File: src/rtl/alu_cmd_sequencer_pkg.sv
// Shared types and constants for the ALU command sequencer.
// State encodings double as the LED pattern on the board.
package alu_cmd_sequencer_pkg;

    localparam int DEF_WIDTH = 4;

    typedef enum logic [2:0] {
        S_A    = 3'd0,
        S_B    = 3'd1,
        S_OP   = 3'd2,
        S_EXEC = 3'd3,
        S_SHOW = 3'd4
    } state_t;

    localparam logic [2:0] OP_ADD = 3'd0;
    localparam logic [2:0] OP_SUB = 3'd1;
    localparam logic [2:0] OP_NOT = 3'd2;
    localparam logic [2:0] OP_AND = 3'd3;
    localparam logic [2:0] OP_OR  = 3'd4;
    localparam logic [2:0] OP_XOR = 3'd5;
    localparam logic [2:0] OP_LT  = 3'd6;
    localparam logic [2:0] OP_EQ  = 3'd7;

endpackage

File: src/rtl/alu_cmd_sequencer_if.sv
// Operand/result bus between the sequencer and the combinational ALU.
// The sequencer drives operands; the ALU answers combinationally.
interface alu_cmd_sequencer_if #(
    parameter int WIDTH = 4
);
    logic [WIDTH-1:0] alu_a;
    logic [WIDTH-1:0] alu_b;
    logic [2:0]       alu_ctrl;
    logic [WIDTH-1:0] alu_res;
    logic             alu_car;
    logic             alu_of;

    modport master (
        output alu_a, alu_b, alu_ctrl,
        input  alu_res, alu_car, alu_of
    );

    modport slave (
        input  alu_a, alu_b, alu_ctrl,
        output alu_res, alu_car, alu_of
    );
endinterface

File: src/rtl/alu_cmd_sequencer_btn_debounce.sv
// Two-flop synchroniser, stable-high counter and rising-edge pulse
// for the raw step button.
module btn_debounce #(
    parameter int DB_CYCLES = 4
) (
    input  logic clk,
    input  logic rst,
    input  logic btn,
    output logic press
);
    localparam int CW = $clog2(DB_CYCLES + 1);
    localparam logic [CW-1:0] LAST = CW'(DB_CYCLES - 1);
    localparam logic [CW-1:0] TOP  = CW'(DB_CYCLES);

    logic          sync1;
    logic          sync2;
    logic [CW-1:0] cnt;
    logic          level;

    // Synchronise, count stable-high cycles, pulse once when level rises.
    always_ff @(posedge clk) begin
        if (rst) begin
            sync1 <= 1'b0;
            sync2 <= 1'b0;
            cnt   <= '0;
            level <= 1'b0;
            press <= 1'b0;
        end else begin
            sync1 <= btn;
            sync2 <= sync1;
            press <= 1'b0;
            if (!sync2) begin
                cnt   <= '0;
                level <= 1'b0;
            end else begin
                if (cnt != TOP) begin
                    cnt <= cnt + 1'b1;
                end
                if (cnt == LAST) begin
                    level <= 1'b1;
                    press <= ~level;
                end
            end
        end
    end
endmodule

File: src/rtl/alu_cmd_sequencer.sv
// Operand/op-code collector for the board ALU: one press per field,
// one-cycle execute, registered result for the display stage.
module alu_cmd_sequencer
    import alu_cmd_sequencer_pkg::*;
#(
    parameter int WIDTH     = DEF_WIDTH,
    parameter int DB_CYCLES = 4,
    parameter int CNT_W     = 8
) (
    input  logic                 clk,
    input  logic                 rst,
    input  logic [WIDTH-1:0]     sw,
    input  logic                 btn,
    alu_cmd_sequencer_if.master  alu,
    output logic [WIDTH-1:0]     res_q,
    output logic                 car_q,
    output logic                 of_q,
    output logic                 res_valid,
    output logic [2:0]           state,
    output logic [CNT_W-1:0]     op_cnt
);
    state_t           st;
    logic [WIDTH-1:0] a_q;
    logic [WIDTH-1:0] b_q;
    logic [2:0]       ctrl_q;
    logic             press;

    btn_debounce #(
        .DB_CYCLES (DB_CYCLES)
    ) u_db (
        .clk   (clk),
        .rst   (rst),
        .btn   (btn),
        .press (press)
    );

    assign alu.alu_a    = a_q;
    assign alu.alu_b    = b_q;
    assign alu.alu_ctrl = ctrl_q;
    assign state        = st;

    // Step through the fields on each press; capture ALU output in S_EXEC.
    always_ff @(posedge clk) begin
        if (rst) begin
            st        <= S_A;
            a_q       <= '0;
            b_q       <= '0;
            ctrl_q    <= '0;
            res_q     <= '0;
            car_q     <= 1'b0;
            of_q      <= 1'b0;
            res_valid <= 1'b0;
            op_cnt    <= '0;
        end else begin
            res_valid <= 1'b0;
            case (st)
                S_A: begin
                    if (press) begin
                        a_q <= sw;
                        st  <= S_B;
                    end
                end
                S_B: begin
                    if (press) begin
                        b_q <= sw;
                        st  <= S_OP;
                    end
                end
                S_OP: begin
                    if (press) begin
                        ctrl_q <= sw[2:0];
                        st     <= S_EXEC;
                    end
                end
                S_EXEC: begin
                    res_q     <= alu.alu_res;
                    car_q     <= alu.alu_car;
                    of_q      <= alu.alu_of;
                    op_cnt    <= op_cnt + CNT_W'(1);
                    res_valid <= 1'b1;
                    st        <= S_SHOW;
                end
                S_SHOW: begin
                    if (press) begin
                        st <= S_A;
                    end
                end
                default: begin
                    st <= S_A;
                end
            endcase
        end
    end
endmodule

File: src/flat_wrapper.sv
// flat-port wrapper written by rule: the top's interface ports become plain ports
module alu_cmd_sequencer_flat import alu_cmd_sequencer_pkg::*;
#(
    parameter int WIDTH     = DEF_WIDTH,
    parameter int DB_CYCLES = 4,
    parameter int CNT_W     = 8
)
  (clk, rst, sw, btn, res_q, car_q, of_q, res_valid, state, op_cnt, alu_alu_a, alu_alu_b, alu_alu_ctrl, alu_alu_res, alu_alu_car, alu_alu_of);
  alu_cmd_sequencer_if #(.WIDTH(WIDTH)) alu_i ();
  input  logic clk;
  input  logic rst;
  input  logic [WIDTH-1:0] sw;
  input  logic btn;
  output logic [WIDTH-1:0] res_q;
  output logic car_q;
  output logic of_q;
  output logic res_valid;
  output logic [2:0] state;
  output logic [CNT_W-1:0] op_cnt;
  output wire logic [$bits(alu_i.alu_a)-1:0] alu_alu_a;
  output wire logic [$bits(alu_i.alu_b)-1:0] alu_alu_b;
  output wire logic [$bits(alu_i.alu_ctrl)-1:0] alu_alu_ctrl;
  input wire logic [$bits(alu_i.alu_res)-1:0] alu_alu_res;
  input wire logic [$bits(alu_i.alu_car)-1:0] alu_alu_car;
  input wire logic [$bits(alu_i.alu_of)-1:0] alu_alu_of;
  assign alu_alu_a = alu_i.alu_a;
  assign alu_alu_b = alu_i.alu_b;
  assign alu_alu_ctrl = alu_i.alu_ctrl;
  assign alu_i.alu_res = alu_alu_res;
  assign alu_i.alu_car = alu_alu_car;
  assign alu_i.alu_of = alu_alu_of;
  alu_cmd_sequencer #(.WIDTH(WIDTH), .DB_CYCLES(DB_CYCLES), .CNT_W(CNT_W)) u_core (.clk(clk), .rst(rst), .sw(sw), .btn(btn), .alu(alu_i), .res_q(res_q), .car_q(car_q), .of_q(of_q), .res_valid(res_valid), .state(state), .op_cnt(op_cnt));
endmodule
File: config.mk
export PLATFORM = asap7
export DESIGN_NAME = alu_cmd_sequencer_flat
export DESIGN_NICKNAME = d
export VERILOG_FILES = /design/src/rtl/alu_cmd_sequencer_pkg.sv /design/src/rtl/alu_cmd_sequencer_if.sv /design/src/rtl/alu_cmd_sequencer_btn_debounce.sv /design/src/rtl/alu_cmd_sequencer.sv /design/src/flat_wrapper.sv
export SDC_FILE = /design/constraint.sdc
export NUM_CORES = 1
export LEC_CHECK = 0
export BUFFER_PORTS_ARGS = -buffer_cell BUFx2_ASAP7_75t_R
export CORE_ASPECT_RATIO = 1.2
export CORE_UTILIZATION = 30
export CORNER = BC
export DETAILED_ROUTE_END_ITERATION = 12
export REMOVE_ABC_BUFFERS = 1
export SYNTH_ARGS = -nofsm -noshare
export SYNTH_HDL_FRONTEND = slang
export SYNTH_SLANG_ARGS = --single-unit
File: constraint.sdc
# times in ps, capacitances in fF
create_clock -name clk -period 140 [get_ports clk]
set_input_delay 7 -clock clk [delete_from_list [all_inputs] [get_ports clk]]
set_output_delay 7 -clock clk [all_outputs]
set_load 1 [all_outputs]
==> flow_summary.toml <==
[power_and_ir_drop]
p_leak_uw = 0.0217
switching_share_pct = 22.4
p_int_uw = 490
ir_drop_uv = 3780
power_frac_comb_pct = 5.2
power.density_nw_per_um2 = 20300
switchingPower_uw = 141
seqPwrFrac_pct = 61.3
power.share.clock_pct = 33.5

[worst_setup_path]
worstPathArrival_ps = 182
path_buf_inv = 3
cp-start-kind = "register"
worst_path_most_repeated_cell = "BUFx6f"
worstSetupPathType = "reg -> reg"
crit_path_max_fanout = 8
path_delay_family = "flip-flops"
critPathSlowestCell = "DFFHQNx1"
required_ps = 171
max_stage_delay_ps = 49
cp_cell_sequence = "INVx4 > BUFx6f > OR4x1 > BUFx6f > NAND2x1 > OA211x2"
endpoint_kind = "register"

[clocking]
cts_root_buf = "BUFx2"
clockBufferDepth = 2
cts_sinks = 36
cts.clk_slew.worst_paths_ps = 23
cts.htree.levels = 2
clk_latency_ps = 38
cts_buffers = 5
cts_tree = "done"

[sta]
slew_headroom_pct = 86.6
fin_skew_ps = 3.36
max_freq_mhz = 6650
fin_crit_sh_pct = 107
whs_ps = 1.58
worst_pin_slew_ps = 42.9
min_period_ps = 150
finalMaxSlewViolations = 0
rsz0062_at_grt = "yes"
setup_slack_ps = -10.4
setup_viol = 24
timing_hold_violations_final = 0

[routing]
drt-pass1-iter-count = 2
avgViaCountPerCell = 5.05
wl_per_cell_um = 1.23
vias = 1620
postRouteAntennaNets = 0
wl_m2_um = 159
first_iter_violations = 15
m4_length_um = 29
wirelength_um = 394
m3WireLength_um = 178
drc = 0

[status]
failed_checks = "setup timing"
status = "finished, violations left"

[logic_synthesis]
synth_area_um2 = 21.9
yosysTopAreaCell = "DFFHQNx1"
ys_warn_count = 1
ys_types = 24
ys_ff_latch = 36
netlist_instances = 164
synth.top_cell.area_share_pct = 47.9
seq_area_frac_synth_pct = 47.9
avgSynthCellArea_um2 = 0.134
synth_area_leaders = "DFFHQNx1, OA211x2, NAND2x1, INVx1, BUFx6f"

[cells_and_area]
finalNonFillerCells = 321
final_common_cell = "BUFx2"
nets = 265
syn2layout_area_growth_pct = 41.7
antennaDiodeCount = 0
mostFrequentLayoutCells = "BUFx2, DFFHQNx1, INVx1"
drive_gt1_share_pct = 56.5

[die]
row_count = 34
dieArea_um2 = 111
die_w_um = 9.80
core_um2 = 70.9
die_h_um = 11.4
io-pin-count = 42
start_util_pct = 30.9

[placed_design]
dp_cells = 283
place_ws_ps = -16.0
gp_congestion = 0.501
dp_hpwl_um = 278
io_buffers = 41

[hold_path]
hold_class = "in -> reg"

[global_route]
grt.overflow.total = 0
grt_pass1_vias = 1596
grt_pass1_wl_um = 636
grt_use_total_pct = 4.46
grt_max_degree = 29

[job]
cap_violations = 0
area by class of cell:
class	instances	area [um^2]
multi-input cells	84	8.72
fillers	391	39.9
inverters	34	1.60
well taps	68	1.98
clock buffers	8	0.627
repair buffers	91	7.58
flip-flops and latches	36	10.5
final timing paths:
check / start / end / slack [ps] / cells past startpoint
hold reg to reg: u_core.u_db.sync1 / u_core.u_db.sync2 / 33 / 1
hold / removal: rst / u_core.state[2] / 2 / 4
setup / recovery: u_core.state[2] / u_core.alu.alu_b[1] / -10 / 6
setup reg to reg: u_core.state[2] / u_core.alu.alu_b[1] / -10 / 6
layer usage:
metal  global-route usage [%]  part of all wire [%]
M4                       2.30                   7.4
M2                       8.81                    40
M5                       2.18                   6.9
M3                       8.63                    45
M6                          0                     0
M7                          0                     0
logic make-up (layout without fill, tap and decap cells):
| group | after synthesis | after routing | share of synthesized area, % |
|---|---|---|---|
| AO/OA/AOI/OAI | 30 | 30 | 15.7 |
| XOR/XNOR | 3 | 3 | 2.20 |
| buffers and inverters | 44 | 133 | 12.9 |
| flip-flops | 36 | 36 | 47.9 |
| AND/OR/NAND/NOR | 51 | 51 | 21.2 |
registers in the layout (all words and copies together), names as in the netlist, 3 cells and up:
| register | cells |
|---|---|
| u_core.op_cnt | 8 |
| u_core.res_q | 4 |
| u_core.u_db.cnt | 3 |
| u_core.alu.alu_ctrl | 3 |
| u_core.alu.alu_b | 4 |
| u_core.alu.alu_a | 4 |
| u_core.state | 3 |
worst register-to-register path, stage delays in order, from the launching register on:
cell	delay (ps)
DFFHQNx1	49
INVx4	9
BUFx6f	14
OR4x1	27
BUFx6f	17
NAND2x1	10
OA211x2	20
cell usage after synthesis:
library cell	count
AND3x2	3
INVx3	2
INVx1	31
BUFx6f	4
NOR2x1	4
OR2x2	2
OR5x1	2
AO21x1	2
XOR2x2	1
NAND2x1	19
AOI21x1	1
OR3x1	5
OAI21x1	5
OA211x2	22
INVx4	1
XNOR2x2	2
BUFx3	2
AND4x1	2
BUFx2	3
BUFx12f	1
AND2x2	6
DFFHQNx1	36
AND3x1	4
OR4x1	4
through the flow:
| stage | power, uW | TNS, ps | cell area, um^2 | utilization [%] |
|---|---|---|---|---|
| after detailed placement | 419 | -265 | 27.7 | 39.0 |
| after CTS | 636 | -136 | 30.3 | 42.8 |
| after global placement | 419 | -256 | 27.7 | 39.0 |
| after global routing | 652 | -272 | 31.0 | 43.8 |
| final | 631 | -156 | 31.0 | 43.8 |
| after floorplan | 408 | -364 | 20.7 | - |
what timing repair did:
item                                    CTS  global route
hold endpoints to repair                 22             4
pin swaps                                18            16
gates resized for setup                   3            13
setup buffers                             2             0
hold buffers                             25             2
endpoints found under the setup margin   27            28
cloned                                    0             1
power groups by stage:
stage	clock (uW)	combinational [uW]	sequential (uW)
2_1_floorplan	0	5.28	402
3_3_place_gp	0	16.8	402
3_5_place_dp	0	16.9	402
4_1_cts	218	31.9	386
5_1_grt	231	34.8	387
6_report	211	32.9	386
Power figures use the tool's default switching activity.
